$ cat config.mk
export PLATFORM = asap7
export DESIGN_NAME = tick_generator_flat
export DESIGN_NICKNAME = d
export VERILOG_FILES = /design/src/rtl/tick_generator_if.sv /design/src/rtl/tick_generator.sv /design/src/flat_wrapper.sv
export SDC_FILE = /design/constraint.sdc
export NUM_CORES = 1
export LEC_CHECK = 0
export ABC_AREA = 1
export BUFFER_PORTS_ARGS = -buffer_cell BUFx2_ASAP7_75t_R
export CORE_MARGIN = 2
export CORE_UTILIZATION = 41
export CORNER = WC
export DETAILED_ROUTE_END_ITERATION = 8
export PLACE_DENSITY_LB_ADDON = 0.12
export SYNTH_ARGS = -nofsm -noshare
export SYNTH_HDL_FRONTEND = slang
export SYNTH_SLANG_ARGS = --single-unit
$ cat constraint.sdc
# times in ps, capacitances in fF
create_clock -name clk_in -period 800 [get_ports clk_in]
set_input_delay 120 -clock clk_in [delete_from_list [all_inputs] [get_ports clk_in]]
set_output_delay 120 -clock clk_in [all_outputs]
set_load 3 [all_outputs]
$ cat src/rtl/tick_generator_if.sv
// tick_generator_if: control and output bundle for tick_generator.
//   ch_en        master->slave  per-channel run enable
//   sync_restart master->slave  realign every channel to phase 0
//   cfg_wr       master->slave  divisor write strobe
//   cfg_ch       master->slave  target channel of the write
//   cfg_div      master->slave  new full period in clock cycles
//   cfg_ack      slave->master  one-cycle pulse, write accepted
//   cfg_err      slave->master  one-cycle pulse, write rejected
//   tick         slave->master  one-cycle enable per channel period
//   sq           slave->master  per-channel square wave
interface tick_generator_if #(
   parameter int unsigned N_CH  = 4,
   parameter int unsigned DIV_W = 26,
   parameter int unsigned CH_W  = (N_CH > 1) ? $clog2(N_CH) : 1
);
   logic [N_CH-1:0]  ch_en;
   logic             sync_restart;
   logic             cfg_wr;
   logic [CH_W-1:0]  cfg_ch;
   logic [DIV_W-1:0] cfg_div;
   logic             cfg_ack;
   logic             cfg_err;
   logic [N_CH-1:0]  tick;
   logic [N_CH-1:0]  sq;

   modport master (
      output ch_en, sync_restart, cfg_wr, cfg_ch, cfg_div,
      input  cfg_ack, cfg_err, tick, sq
   );

   modport slave (
      input  ch_en, sync_restart, cfg_wr, cfg_ch, cfg_div,
      output cfg_ack, cfg_err, tick, sq
   );
endinterface

$ cat src/rtl/tick_generator.sv
// tick_generator: multi-channel, runtime-programmable clock-enable generator. Each channel counts
// clk_in cycles against its own divisor and emits a one-cycle tick plus a near-50% square wave.
// Divisor writes are staged as pending and only take effect at a period boundary, a restart or
// while the channel is disabled, so no runt period is ever produced.
//   clk_in  system clock
//   reset   synchronous, active-high reset
//   bus     tick_generator_if.slave: ch_en, sync_restart, cfg_wr/cfg_ch/cfg_div in;
//           cfg_ack, cfg_err, tick, sq out (all registered)
module tick_generator #(
   parameter int unsigned            CLK_HZ   = 40000000,
   parameter int unsigned            N_CH     = 4,
   parameter int unsigned            DIV_W    = 26,
   parameter logic [N_CH*DIV_W-1:0]  INIT_DIV = {26'd20000, 26'd40000, 26'd80000, 26'd40000000}
) (
   input logic             clk_in,
   input logic             reset,
   tick_generator_if.slave bus
);

   if (N_CH < 1 || N_CH > 16 || CLK_HZ == 0) begin : g_param_check
      $error("tick_generator: N_CH must be 1..16 and CLK_HZ non-zero");
   end

   logic [N_CH-1:0][DIV_W-1:0] cnt_q, cnt_d;
   logic [N_CH-1:0][DIV_W-1:0] div_act_q, div_act_d;
   logic [N_CH-1:0][DIV_W-1:0] div_pend_q, div_pend_d;
   logic [N_CH-1:0]            pend_v_q, pend_v_d;
   logic [N_CH-1:0]            tick_q, tick_d;
   logic [N_CH-1:0]            sq_q, sq_d;
   logic                       cfg_ack_q, cfg_ack_d;
   logic                       cfg_err_q, cfg_err_d;
   logic                       cfg_ok;
   logic [N_CH-1:0]            wrap;

   always_comb begin
      cfg_ok     = bus.cfg_wr && (bus.cfg_div >= DIV_W'(2)) &&
                   (int'(bus.cfg_ch) < int'(N_CH));
      cfg_ack_d  = cfg_ok;
      cfg_err_d  = bus.cfg_wr && !cfg_ok;
      cnt_d      = cnt_q;
      div_act_d  = div_act_q;
      div_pend_d = div_pend_q;
      pend_v_d   = pend_v_q;
      tick_d     = '0;
      sq_d       = '0;
      wrap       = '0;

      for (int i = 0; i < int'(N_CH); i++) begin
         wrap[i] = bus.ch_en[i] && (cnt_q[i] == div_act_q[i] - DIV_W'(1));

         if (bus.sync_restart || !bus.ch_en[i]) begin
            cnt_d[i] = '0;
         end else if (wrap[i]) begin
            cnt_d[i]  = '0;
            tick_d[i] = 1'b1;
         end else begin
            cnt_d[i] = cnt_q[i] + DIV_W'(1);
         end

         // A pending divisor is safe to adopt whenever the count restarts from zero.
         if ((bus.sync_restart || !bus.ch_en[i] || wrap[i]) && pend_v_q[i]) begin
            div_act_d[i] = div_pend_q[i];
            pend_v_d[i]  = 1'b0;
         end

         // Evaluated after the apply so a same-edge write survives as the next pending value.
         if (cfg_ok && (int'(bus.cfg_ch) == i)) begin
            div_pend_d[i] = bus.cfg_div;
            pend_v_d[i]   = 1'b1;
         end

         // Register the comparison of the next count so sq lines up with cnt cycle by cycle.
         sq_d[i] = bus.ch_en[i] && !bus.sync_restart && (cnt_d[i] >= (div_act_d[i] >> 1));
      end
   end

   always_ff @(posedge clk_in) begin
      if (reset) begin
         cnt_q      <= '0;
         div_act_q  <= INIT_DIV;
         div_pend_q <= '0;
         pend_v_q   <= '0;
         tick_q     <= '0;
         sq_q       <= '0;
         cfg_ack_q  <= 1'b0;
         cfg_err_q  <= 1'b0;
      end else begin
         cnt_q      <= cnt_d;
         div_act_q  <= div_act_d;
         div_pend_q <= div_pend_d;
         pend_v_q   <= pend_v_d;
         tick_q     <= tick_d;
         sq_q       <= sq_d;
         cfg_ack_q  <= cfg_ack_d;
         cfg_err_q  <= cfg_err_d;
      end
   end

   assign bus.tick    = tick_q;
   assign bus.sq      = sq_q;
   assign bus.cfg_ack = cfg_ack_q;
   assign bus.cfg_err = cfg_err_q;

endmodule

$ cat src/flat_wrapper.sv
// flat-port wrapper written by rule: the top's interface ports become plain ports
module tick_generator_flat 
#(
   parameter int unsigned            CLK_HZ   = 40000000,
   parameter int unsigned            N_CH     = 4,
   parameter int unsigned            DIV_W    = 26,
   parameter logic [N_CH*DIV_W-1:0]  INIT_DIV = {26'd20000, 26'd40000, 26'd80000, 26'd40000000}
)
  (clk_in, reset, bus_ch_en, bus_sync_restart, bus_cfg_wr, bus_cfg_ch, bus_cfg_div, bus_cfg_ack, bus_cfg_err, bus_tick, bus_sq);
  tick_generator_if #(.N_CH(N_CH), .DIV_W(DIV_W)) bus_i ();
  input logic clk_in;
  input logic reset;
  input wire logic [$bits(bus_i.ch_en)-1:0] bus_ch_en;
  input wire logic [$bits(bus_i.sync_restart)-1:0] bus_sync_restart;
  input wire logic [$bits(bus_i.cfg_wr)-1:0] bus_cfg_wr;
  input wire logic [$bits(bus_i.cfg_ch)-1:0] bus_cfg_ch;
  input wire logic [$bits(bus_i.cfg_div)-1:0] bus_cfg_div;
  output wire logic [$bits(bus_i.cfg_ack)-1:0] bus_cfg_ack;
  output wire logic [$bits(bus_i.cfg_err)-1:0] bus_cfg_err;
  output wire logic [$bits(bus_i.tick)-1:0] bus_tick;
  output wire logic [$bits(bus_i.sq)-1:0] bus_sq;
  assign bus_i.ch_en = bus_ch_en;
  assign bus_i.sync_restart = bus_sync_restart;
  assign bus_i.cfg_wr = bus_cfg_wr;
  assign bus_i.cfg_ch = bus_cfg_ch;
  assign bus_i.cfg_div = bus_cfg_div;
  assign bus_cfg_ack = bus_i.cfg_ack;
  assign bus_cfg_err = bus_i.cfg_err;
  assign bus_tick = bus_i.tick;
  assign bus_sq = bus_i.sq;
  tick_generator #(.CLK_HZ(CLK_HZ), .N_CH(N_CH), .DIV_W(DIV_W), .INIT_DIV(INIT_DIV)) u_core (.clk_in(clk_in), .reset(reset), .bus(bus_i));
endmodule
$ cat asap7_excerpts/config.mk
# Some lines of asap7/config.mk
# A value set with ?= is a default, which the design's own settings replace.
export DONT_USE_CELLS          = *x1p*_ASAP7* *xp*_ASAP7*
export DONT_USE_CELLS          += SDF* ICG*
export MIN_ROUTING_LAYER       ?= M2
export MIN_CLK_ROUTING_LAYER   ?= M4
export MAX_ROUTING_LAYER       ?= M7
$ cat asap7_excerpts/tech.lef
# Some lines of asap7/lef/asap7_tech_1x_201209.lef
LAYER M1
  TYPE ROUTING ;
  DIRECTION VERTICAL ;
  PITCH 0.036 ;
  WIDTH 0.018 ;
END M1
LAYER M2
  TYPE ROUTING ;
  DIRECTION HORIZONTAL ;
  WIDTH 0.018 ;
  PITCH 0.045 0.036 ;
END M2
LAYER M3
  TYPE ROUTING ;
  DIRECTION VERTICAL ;
  PITCH 0.036 ;
  WIDTH 0.018 ;
END M3
LAYER M4
  TYPE ROUTING ;
  DIRECTION HORIZONTAL ;
  PITCH 0.048 ;
  WIDTH 0.024 ;
END M4
LAYER M5
  TYPE ROUTING ;
  DIRECTION VERTICAL ;
  PITCH 0.048 ;
  WIDTH 0.024 ;
END M5
LAYER M6
  TYPE ROUTING ;
  DIRECTION HORIZONTAL ;
  PITCH 0.064 ;
  WIDTH 0.032 ;
END M6
LAYER M7
  TYPE ROUTING ;
  DIRECTION VERTICAL ;
  PITCH 0.064 ;
  WIDTH 0.032 ;
  TYPE ROUTING ;
  DIRECTION VERTICAL ;
END M7
# Some lines of asap7/lef/asap7sc7p5t_28_R_1x_220121a.lef
SITE asap7sc7p5t
  CLASS CORE ;
  SIZE 0.054 BY 0.270 ;
END asap7sc7p5t
$ cat asap7_excerpts/setRC.tcl
# Some lines of asap7/setRC.tcl
# Resistance in kohm and capacitance in fF, per um of wire. Final timing uses extracted values instead.
set_layer_rc -layer M2 -resistance 4.62311E-02 -capacitance 1.84542E-01
set_layer_rc -layer M3 -resistance 3.63251E-02 -capacitance 1.53955E-01
set_layer_rc -layer M4 -resistance 2.03083E-02 -capacitance 1.89434E-01
set_layer_rc -layer M5 -resistance 1.93005E-02 -capacitance 1.71593E-01
set_layer_rc -layer M6 -resistance 1.18619E-02 -capacitance 1.76146E-01
set_layer_rc -layer M7 -resistance 1.25311E-02 -capacitance 1.47030E-01
set_wire_rc -signal -resistance 3.23151E-02 -capacitance 1.73323E-01
set_wire_rc -clock -resistance 5.13971E-02 -capacitance 1.44549E-01
$ cat asap7_excerpts/cells.lib
/* Excerpt of the cell library that the flow read, with its values unchanged. Cells: for some kinds
   of gate, the type with the most instances after synthesis of run 1. It also covers part of the
   worst setup path after layout of run 1. Some of that path's arcs have their delay table, in full.
   Units and nominal conditions, the same in each file, are given once. Other cells, attributes and
   tables are omitted. */
/* asap7/lib/NLDM/asap7sc7p5t_AO_RVT_SS_nldm_211120.lib.gz */
library (asap7sc7p5t_AO_RVT_SS_nldm_211120) {
  delay_model : table_lookup;
  capacitive_load_unit (1,ff);
  leakage_power_unit : "1pW";
  time_unit : "1ps";
  voltage_unit : "1V";
  nom_temperature : 100;
  nom_voltage : 0.63;
  operating_conditions (PVT_0P63V_100C) {
    process : 1;
    temperature : 100;
    voltage : 0.63;
  }
  cell (AOI21x1_ASAP7_75t_R) {
    area : 0.11664;
    leakage_power () {
      value : 1808.77;
    }
    pin (Y) {
      direction : output;
      function : "(!A1 * !B) + (!A2 * !B)";
    }
    pin (A1) {
      direction : input;
      capacitance : 1.02945;
    }
    pin (A2) {
      direction : input;
      capacitance : 0.885352;
    }
    pin (B) {
      direction : input;
      capacitance : 1.06635;
    }
  }
}
/* asap7/lib/NLDM/asap7sc7p5t_INVBUF_RVT_SS_nldm_220122.lib.gz */
library (asap7sc7p5t_INVBUF_RVT_SS_nldm_211120) {
  lu_table_template (delay_template_7x7_x1) {
    variable_1 : input_net_transition;
    variable_2 : total_output_net_capacitance;
  }
  cell (BUFx3_ASAP7_75t_R) {
    area : 0.08748;
    pin (Y) {
      direction : output;
      function : "A";
      timing () {
        related_pin : "A";
        timing_sense : positive_unate;
        timing_type : combinational;
        cell_fall (delay_template_7x7_x1) {
          index_1 ("5, 10, 20, 40, 80, 160, 320");
          index_2 ("1.44, 2.88, 5.76, 11.52, 23.04, 46.08, 92.16");
          values ( \
            "24.8193, 28.1881, 33.8516, 43.8214, 62.7618, 100.097, 174.548", \
            "26.432, 29.8185, 35.4588, 45.4512, 64.3912, 101.754, 176.216", \
            "30.0864, 33.4763, 39.1304, 49.1311, 68.0859, 105.434, 179.877", \
            "37.0392, 40.4033, 46.0787, 56.0753, 74.8951, 112.239, 186.67", \
            "47.6339, 51.3206, 57.2445, 67.4644, 86.3942, 123.388, 197.774", \
            "61.529, 65.5229, 72.0153, 82.5057, 101.724, 138.992, 212.794", \
            "79.2514, 83.8899, 91.0093, 102.165, 121.673, 158.937, 233.361" \
          );
        }
      }
    }
    pin (A) {
      direction : input;
      capacitance : 0.587707;
    }
  }
  cell (INVx1_ASAP7_75t_R) {
    area : 0.04374;
    leakage_power () {
      value : 707.158;
    }
    pin (Y) {
      direction : output;
      function : "!A";
    }
    pin (A) {
      direction : input;
      capacitance : 0.578766;
    }
  }
}
/* asap7/lib/NLDM/asap7sc7p5t_OA_RVT_SS_nldm_211120.lib.gz */
library (asap7sc7p5t_OA_RVT_SS_nldm_211120) {
  lu_table_template (delay_template_7x7_x1) {
    variable_1 : input_net_transition;
    variable_2 : total_output_net_capacitance;
  }
  cell (OAI21x1_ASAP7_75t_R) {
    area : 0.11664;
    pin (Y) {
      direction : output;
      function : "(!A1 * !A2) + (!B)";
      timing () {
        related_pin : "A1";
        timing_sense : negative_unate;
        timing_type : combinational;
        cell_fall (delay_template_7x7_x1) {
          index_1 ("5, 10, 20, 40, 80, 160, 320");
          index_2 ("0.72, 1.44, 2.88, 5.76, 11.52, 23.04, 46.08");
          values ( \
            "10.7625, 14.0003, 20.3536, 32.9316, 58.0303, 108.173, 208.434", \
            "12.0554, 15.3365, 21.7456, 34.3535, 59.4565, 109.616, 209.887", \
            "14.4147, 17.9204, 24.3574, 37.0268, 62.2047, 112.372, 212.595", \
            "17.9391, 22.0894, 29.4123, 42.3568, 67.5714, 117.476, 217.801", \
            "23.0167, 28.4098, 37.3755, 52.2025, 78.2571, 128.292, 228.581", \
            "29.6326, 37.0388, 48.958, 67.7813, 97.8503, 150.134, 250.372", \
            "37.9143, 48.3251, 64.6455, 89.9423, 128.052, 189.172, 294.402" \
          );
        }
      }
    }
    pin (A1) {
      direction : input;
      capacitance : 1.02824;
    }
    pin (A2) {
      direction : input;
      capacitance : 0.874367;
    }
    pin (B) {
      direction : input;
      capacitance : 1.16756;
    }
  }
}
/* asap7/lib/NLDM/asap7sc7p5t_SEQ_RVT_SS_nldm_220123.lib */
library (asap7sc7p5t_SEQ_RVT_SS_nldm_220123) {
  cell (DFFHQNx1_ASAP7_75t_R) {
    area : 0.2916;
    leakage_power () {
      value : 3148.24;
    }
    pin (QN) {
      direction : output;
      function : "IQN";
    }
    pin (CLK) {
      direction : input;
      capacitance : 0.446638;
    }
    pin (D) {
      direction : input;
      capacitance : 0.524726;
    }
    ff (IQN,IQNN) {
      clocked_on : "CLK";
      next_state : "!D";
    }
  }
}
/* asap7/lib/NLDM/asap7sc7p5t_SIMPLE_RVT_SS_nldm_211120.lib.gz */
library (asap7sc7p5t_SIMPLE_RVT_SS_nldm_211120) {
  lu_table_template (delay_template_7x7_x1) {
    variable_1 : input_net_transition;
    variable_2 : total_output_net_capacitance;
  }
  cell (NAND2x1_ASAP7_75t_R) {
    area : 0.08748;
    leakage_power () {
      value : 1019.9;
    }
    pin (Y) {
      direction : output;
      function : "(!A) + (!B)";
    }
    pin (A) {
      direction : input;
      capacitance : 0.924899;
    }
    pin (B) {
      direction : input;
      capacitance : 0.924444;
    }
  }
  cell (NOR2x1_ASAP7_75t_R) {
    area : 0.08748;
    leakage_power () {
      value : 1352.53;
    }
    pin (Y) {
      direction : output;
      function : "(!A * !B)";
      timing () {
        related_pin : "B";
        timing_sense : negative_unate;
        timing_type : combinational;
        cell_fall (delay_template_7x7_x1) {
          index_1 ("5, 10, 20, 40, 80, 160, 320");
          index_2 ("0.72, 1.44, 2.88, 5.76, 11.52, 23.04, 46.08");
          values ( \
            "10.1934, 13.9223, 20.9734, 34.9962, 62.8774, 118.555, 229.875", \
            "11.8605, 15.5936, 22.746, 36.7519, 64.6009, 120.45, 231.687", \
            "15.4593, 19.281, 26.4083, 40.5106, 68.3756, 124.102, 235.211", \
            "20.5977, 25.8017, 33.9297, 48.0459, 75.9674, 131.651, 242.712", \
            "27.8939, 35.2207, 46.3748, 63.4005, 91.3216, 146.939, 257.706", \
            "38.4387, 48.4326, 64.1508, 87.6635, 122.453, 178.686, 287.481", \
            "53.7454, 67.3051, 89.0294, 120.683, 169.392, 239.551, 352.34" \
          );
        }
      }
    }
    pin (A) {
      direction : input;
      capacitance : 0.940205;
    }
    pin (B) {
      direction : input;
      capacitance : 0.955654;
    }
  }
}
The excerpt's cells in the synthesized netlist of run 1
cells by type
  cell type                      count  area (um^2)
  NAND2x1                        522    45.665
  INVx1                          521    22.789
  NOR2x1                         436    38.141
  DFFHQNx1                       326    95.062
  AOI21x1                        307    35.808
  OAI21x1                        201    23.445
  BUFx3                          29     2.537
  types not in the excerpt (32)  1296   153.221
  total                          3638   416.667

Slew, load and delay along the final worst setup path of run 1
Loads are pin plus wire capacitance. Wire resistance can move a delay away from a plain table lookup.

launch
  kind = reg2reg
  launch clock arrival = 141.4 ps

arcs
  cell type  arc      edge in and out  input wire delay (ps)  input slew (ps)  load (fF)  arc delay (ps)
  DFFHQNx1   CLK->QN  rise->fall       0.0                    20.5             1.69       85.0
  NAND2x1    A->Y     fall->rise       0.2                    43.1             2.69       41.8
  NOR2x2     A->Y     rise->fall       0.3                    53.0             6.39       41.3
  NAND2x2    A->Y     fall->rise       0.8                    47.4             6.57       46.9
  INVx2      A->Y     rise->fall       1.2                    62.8             1.80       22.2
  AOI21x1    A1->Y    fall->rise       0.2                    23.8             2.40       29.9
  NOR2x1     B->Y     rise->fall       0.1                    48.4             1.17       25.6
  NOR2x1     B->Y     fall->rise       0.1                    27.0             2.23       28.3
  NOR2x1     B->Y     rise->fall       0.4                    45.0             1.11       24.4
  NAND2x1    B->Y     fall->rise       0.1                    24.1             1.50       24.0
  NOR2x1     A->Y     rise->fall       0.3                    33.5             2.07       29.2
  NAND3x1    A->Y     fall->rise       0.2                    32.0             1.58       29.4
  OAI21x1    A1->Y    rise->fall       0.3                    43.2             5.81       42.8
  BUFx6f     A->Y     fall->fall       1.2                    73.0             4.28       45.5
  BUFx3      A->Y     fall->fall       1.0                    17.9             1.36       29.1
  BUFx6f     A->Y     fall->fall       0.2                    12.2             7.73       30.5
  AO21x1     B->Y     fall->fall       0.7                    21.9             3.74       51.8
  AOI21x1    B->Y     fall->rise       0.9                    46.4             0.99       27.9
  NOR2x1     B->Y     rise->fall       0.0                    32.8             1.21       21.9
  OAI21x1    B->Y     fall->rise       0.1                    24.1             1.08       15.6
  AOI21x1    A2->Y    rise->fall       0.1                    29.4             1.40       19.9
  OAI21x1    A2->Y    fall->rise       0.2                    24.3             2.90       33.6
  NAND2x1    A->Y     rise->fall       1.1                    53.7             0.94       21.4
  AOI21x1    A2->Y    fall->rise       0.0                    19.0             0.67       18.2

end of the path
  arrival = 937.5 ps
  required time = 916.8 ps
  path slack = -20.7 ps

==> impl_metrics.ini, run 1 <==
[critical_path]
cp_data_arrival_time_ps = 938
cp_top_family = simple AND/OR/NAND/NOR gates
critPathCaptureType = flop
path_class = reg -> reg
crit_top_cell = NOR2x1
start_kind = flop
r2r_slack_ps = -21
worstPathBufferInverterCount = 4
cpPeakStageDelay_ps = 85
path_cells = NAND2x1 -> NOR2x2 -> NAND2x2 -> INVx2 -> AOI21x1 -> NOR2x1 -> NOR2x1 -> NOR2x1 -> NAND2x1 -> NOR2x1 -> NAND3x1 -> OAI21x1 -> BUFx6f -> BUFx3 -> BUFx6f -> AO21x1 -> AOI21x1 -> NOR2x1 -> OAI21x1 -> AOI21x1 -> OAI21x1 -> NAND2x1 -> AOI21x1
crit_slowest_cell = DFFHQNx1
path_max_fanout = 6
required_ps = 917

[timing]
worstMarginPinSlew_ps = 232
hold_ws_ps = 27.1
relSlewSlack_pct = 27.5
slew_violations = 0
fmax_mhz = 1220
setup_ws_ps = -20.7
hold_viol = 0
fin_skew_ps = 21.5
rsz0062_at_grt = true
setup_viol = 4
min_period_ps = 821
min_period_over_period_pct = 103

[logic_synthesis]
ys_top_cells_by_area = DFFHQNx1 (23%), NAND2x1 (11%), NOR2x1 (9.2%)
async_flop_share_pct = 0
netlist_top_cells_count = NAND2x1 (522), INVx1 (521), NOR2x1 (436), DFFHQNx1 (326), AOI21x1 (307)
synth_most_common_cell = NAND2x1
syn_area_um2 = 417
synth_top_area_cell = DFFHQNx1
syn_avg_cell_area_um2 = 0.115
ys_types = 39
yosys_warnings = 1
synth_seq_cells = 326
synthFlopType = DFFHQNx1
synthesis.nets = 3674
netlist_instances = 3638
ys_seq_area_share_pct = 22.8
synth_top_area_share_pct = 22.8

[global_routing]
grt_use_m4_pct = 1.34
grt_use_total_pct = 9.35
globalRoute.totalOverflow = 0
use_m2_pct = 22.0
grt_start_max_net_pins = 96
grt_pass1_vias = 28800
grt_pass1_wl_um = 15500
grt_use_m3_pct = 20.2
top_usage_layer = M2

[pwr]
comb_power_share_pct = 20.4
p_clk_share_pct = 35.8
seq_power_share_pct = 43.8
ir_drop_uv = 1790
power-per-cell-area_nw_per_um2 = 1950
power_w = 0.000924
p_int_w = 0.000647
power_leakage_nw = 6650
sw_frac_of_total_pct = 29.3
switching_power_w = 0.000270

[outcome]
violations = setup timing
outcome = complete, but fails checks

[detailed_routing]
vias_per_cell = 7.00
wl_per_cell_um = 2.33
routed-wl-m3_um = 5170
wl_m2_um = 4210
drc = 0
ant_nets = 0
drt_iter0_drc = 417
dr.pass1.iters = 4
via_count = 30500
wirelength_um = 10100
m4_length_um = 514

[floorplan]
coreArea_um2 = 1000
die_width_um = 35.9
die_height_um = 35.9
rows = 117
io_pins = 46
start_util_pct = 41.5
die_area_um2 = 1290

[finish]
insertedDiodeCount = 0
area_delta_synth_final_pct = 13.7
drive_above_1_share_pct = 31.3
fillers = 5394
finish.instance_area_um2 = 474
fin_util_pct = 47.2
fin_nets = 4079

[placement]
pre_cts_ws_ps = -31.5
place_area_um2 = 450
dpl.hpwl_um = 7990
globalplace.congestion = 0.599
port_buffers = 45

[job]
drv_cap = 0

[clock_tree]
clk_pin_slew_ps = 24
cts_max_level = 1
cts_buffers = 23
clk_path_buf_depth = 3
clkLatencyLatePin_ps = 146
cts_tree = built
clkSinkCount = 326
root_buffer = BUFx8

[min_path]
min_path_type = in -> reg
stage by stage:
step / instances / TNS, ps
finish: 4353 / -42.6
global route: 4353 / -175
CTS: 4326 / -53.3
detailed placement: 4226 / -106
global placement: 4226 / -78.4
floorplan: 3638 / -51.1
layout by cell type (no fill, tap or decap), drive strengths merged, types with 2 or more instances in the layout:
cell / count
BUF: 678
NAND2: 536
INV: 529
NOR2: 448
DFFHQN: 326
AOI21: 307
NAND3: 220
OAI21: 201
XOR2: 153
AND2: 135
AND3: 112
OA211: 107
AO21: 91
XNOR2: 60
NOR3: 47
OA21: 23
AND4: 22
AND5: 16
OAI22: 10
OR4: 9
OR5: 8
OR3: 8
OR2: 7
AOI22: 2
path summary, 6_finish.rpt:
path,start,endpoint,depth (start not counted)
min reg2reg,u_core.div_pend_q[0],u_core.div_act_q[0],1
max reg2reg,u_core.div_act_q[29],u_core.bus.sq[1],23
max,u_core.div_act_q[29],u_core.bus.sq[1],23
min,bus_cfg_wr,u_core.bus.cfg_err,3
worst reg2reg max path, stage by stage, from the launching register on:
cell      delay (ps)
DFFHQNx1          85
NAND2x1           42
NOR2x2            42
NAND2x2           48
INVx2             23
AOI21x1           30
NOR2x1            26
NOR2x1            28
NOR2x1            25
NAND2x1           24
NOR2x1            30
NAND3x1           30
OAI21x1           43
BUFx6f            47
BUFx3             30
BUFx6f            31
AO21x1            52
AOI21x1           29
NOR2x1            22
OAI21x1           16
AOI21x1           20
OAI21x1           34
NAND2x1           23
AOI21x1           18
timing repair:
item / CTS / global route
gates resized for setup: 87 / 49
gates cloned: 7 / 3
endpoints found under the setup margin: 4 / 4
pin swaps: 97 / 45
hold buffers: 1 / 0
setup buffers: 51 / 24
hold endpoints to repair: 1 / 0
final cells by class:
class                           instances  area, µm²  share of cell area, %
Sequential cell                       326       95.1                   20.1
Tap cell                              293       8.54                   1.80
Multi-Input combinational cell       2526        283                   59.7
Clock inverter                          8       1.08                  0.228
Timing Repair Buffer                  644       54.7                   11.6
Inverter                              522       23.1                   4.88
Clock buffer                           34       8.44                   1.78
power groups by stage:
stage                     clock network, W  logic [W]  registers [W]
after floorplan                          0   0.000145       0.000417
final                             0.000331   0.000188       0.000404
after detailed placement                 0   0.000178       0.000417
after global placement                   0   0.000177       0.000417
after global routing              0.000349   0.000197       0.000405
after CTS                         0.000336   0.000186       0.000404
registers in the layout, indices dropped and copies added, names as in the netlist:
register	count
u_core.bus.cfg_err	1
u_core.bus.tick	4
u_core.div_pend_q	104
u_core.cnt_q	104
u_core.bus.cfg_ack	1
u_core.div_act_q	104
u_core.pend_v_q	4
u_core.bus.sq	4
routing by layer:
metal | vias up | part of all wire [%]
M5 | 2 | 2.3
M6 | 0 | 0
M1 | 12300 | -
M7 | - | 0
M3 | 983 | 51
M4 | 105 | 5.1
M2 | 17000 | 42
cell families after synthesis:
logic type | count (synthesis) | synth area share (%)
and+or+nand+nor | 1566 | 38.2
buffers and inverters | 788 | 10.5
AOI/OAI and AO/OA | 744 | 20.2
DFF | 326 | 22.8
xor gates and xnor gates | 213 | 8.22
adders and majority gates | 1 | 0.0315
Power figures use the tool's default switching activity.
==> run 2, diff against run 1 <==
--- a/config.mk
+++ b/config.mk
@@ -10,6 +10,7 @@
 export CORE_MARGIN = 2
 export CORE_UTILIZATION = 41
 export CORNER = WC
+export CTS_BUF_LIST = BUFx2_ASAP7_75t_R BUFx4_ASAP7_75t_R BUFx8_ASAP7_75t_R
 export DETAILED_ROUTE_END_ITERATION = 8
 export PLACE_DENSITY_LB_ADDON = 0.12
 export SYNTH_ARGS = -nofsm -noshare
==> run 2 against run 1 <==
  * The flow still finishes with violations (setup timing)
  * Worst hold slack got worse by 9.8 ps
  * Largest cell class unchanged
  * Sequential share of layout area decreased by 0.11 points
  * Final cell count increased by 1.1%
  * Critical path type unchanged
  * Combinational power about the same
  * First-iteration DRC count increased by 18%
  * Wire length increased by 1.0%
  * Sequential cell count unchanged
  * Via count increased by 0.76%
==> impl_metrics.ini, run 2 (synthesis gave the netlist of run 1 again) <==
[pwr]
sw_frac_of_total_pct = 27.7
p_int_w = 0.000695
comb_power_share_pct = 19.5
power-per-cell-area_nw_per_um2 = 2040
power_leakage_nw = 6690
power_w = 0.000971
ir_drop_uv = 1200
seq_power_share_pct = 41.7
p_clk_share_pct = 38.9
switching_power_w = 0.000269

[detailed_routing]
wl_per_cell_um = 2.33
via_count = 30700
wl_m2_um = 4220
drc = 0
m4_length_um = 595
vias_per_cell = 6.97
wirelength_um = 10200
ant_nets = 0
dr.pass1.iters = 4
drt_iter0_drc = 493
routed-wl-m3_um = 5140

[finish]
drive_above_1_share_pct = 31.8
fillers = 5410
insertedDiodeCount = 0
fin_nets = 4108
area_delta_synth_final_pct = 14.3
layout_common_cells = INVx1 (508), BUFx2 (505), NAND2x1 (499)
fin_cells = 4402
mostFrequentLayoutCell = INVx1
finish.instance_area_um2 = 476
top_regs = u_core.cnt_q x104, u_core.div_act_q x104, u_core.div_pend_q x104

[outcome]
outcome = complete, but fails checks
violations = setup timing

[floorplan]
rows = 117
coreArea_um2 = 1000
die_height_um = 35.9
die_area_um2 = 1290
start_util_pct = 41.5
io_pins = 46
die_width_um = 35.9

[clock_tree]
clkSinkCount = 326
clkLatencyLatePin_ps = 131
cts_buffers = 47
root_buffer = BUFx8
cts_tree = built
clk_pin_slew_ps = 21
cts_max_level = 2
hold_buffers = 0
clk_path_buf_depth = 3

[timing]
rsz0062_at_grt = true
setup_tns_ps = -22.9
setup_viol = 4
relSlewSlack_pct = 28.6
fmax_mhz = 1230
setup_ws_ps = -10.6
hold_viol = 0
worstMarginPinSlew_ps = 228
slew_violations = 0
min_period_ps = 811
min_period_over_period_pct = 101
fin_skew_ps = 10.5

[global_routing]
grt_start_max_net_pins = 96
use_m2_pct = 22.1
grt_pass1_wl_um = 15600
grt_pass1_vias = 29200
grt_use_m3_pct = 20.1
grt_use_total_pct = 9.51
globalRoute.totalOverflow = 0
top_usage_layer = M2
grt_use_m4_pct = 1.65

[placement]
dpl.hpwl_um = 7990
dp_cells = 4226
port_buffers = 45
globalplace.congestion = 0.599
place_area_um2 = 450

[critical_path]
required_ps = 907
cpPeakStageDelay_ps = 95
crit_slowest_cell = DFFHQNx1
path_max_fanout = 6
path_class = reg -> reg
start_kind = flop
worstPathBufferInverterCount = 2
path_cells = NAND2x1 -> NOR2x1 -> NAND2x1 -> NOR2x2 -> XOR2x2 -> NOR2x1 -> NOR2x1 -> NAND2x1 -> NOR2x1 -> INVx1 -> NOR2x1 -> AOI21x1 -> NOR2x2 -> BUFx6f -> NAND2x2 -> AOI21x1 -> NOR2x1 -> NAND2x1 -> NOR2x1 -> NAND2x1 -> NOR2x1 -> NAND2x1 -> AOI21x1
cp_data_arrival_time_ps = 918
critPathCaptureType = flop
crit_top_cell = NOR2x1
cp_top_family = simple AND/OR/NAND/NOR gates

[min_path]
min_path_type = in -> reg

[job]
drv_cap = 0
==> run 2: cell types whose count changed in the layout (fill, tap and decap cells not counted), moves of 3 or more <==
cell     change
NAND3x2      -3
NAND2x1     +10
BUFx4f       -3
BUFx2       +16
BUFx10       -4
INVx5        -3
BUFx16f     -20
NAND2x2     -10
BUFx8       +60
INVx2        +3
NAND3x1      +3
==> run 2: through the flow <==
step	utilization, %	hold slack, ps	setup WS, ps
2_1_floorplan	-	75.6	-28.8
3_3_place_gp	44.8	90.7	-24.2
3_5_place_dp	44.8	90.0	-31.5
4_1_cts	47.0	4.40	-13.8
5_1_grt	47.4	2.21	-43.5
6_report	47.4	17.3	-10.6
==> run 2: what timing repair did <==
item | 4_1_cts | 5_1_grt
setup endpoints to repair | 4 | 4
endpoints found under the hold margin | 0 | 0
cloned | 7 | 1
pin swaps | 96 | 64
gates resized for setup | 80 | 38
setup buffers | 61 | 21
==> run 2: final cells by class <==
cell class	instances	area, µm²	area share [%]
clock buffers	80	12.3	2.57
clock inverters	6	0.437	0.0918
inverters	522	23.1	4.85
multi-input cells	2525	281	59.1
flip-flops and latches	326	95.1	20.0
well taps	293	8.54	1.79
repair buffers	650	55.4	11.6
==> run 2: worst paths after layout <==
path                        start             endpoint  slack (ps)  cells after the start
max          u_core.div_act_q[37]     u_core.bus.sq[1]         -11                     23
min                    bus_cfg_wr   u_core.bus.cfg_err          17                      2
max reg2reg  u_core.div_act_q[37]     u_core.bus.sq[1]         -11                     23
min reg2reg  u_core.div_pend_q[0]  u_core.div_act_q[0]          86                      1
==> run 2: power groups by stage <==
stage                     sequential, W  combinational [W]  clock [W]
after floorplan                0.000417           0.000145          0
after global placement         0.000417           0.000177          0
after detailed placement       0.000417           0.000178          0
after CTS                      0.000405           0.000187   0.000383
after global routing           0.000405           0.000198   0.000398
final                          0.000404           0.000189   0.000377
==> run 2: metal layers <==
| layer | up-vias | share of wire (%) |
|---|---|---|
| M1 | 12400 | - |
| M5 | 2 | 2.7 |
| M6 | 0 | 0 |
| M3 | 1031 | 50 |
| M2 | 17100 | 41 |
| M4 | 161 | 5.8 |
| M7 | - | 0 |
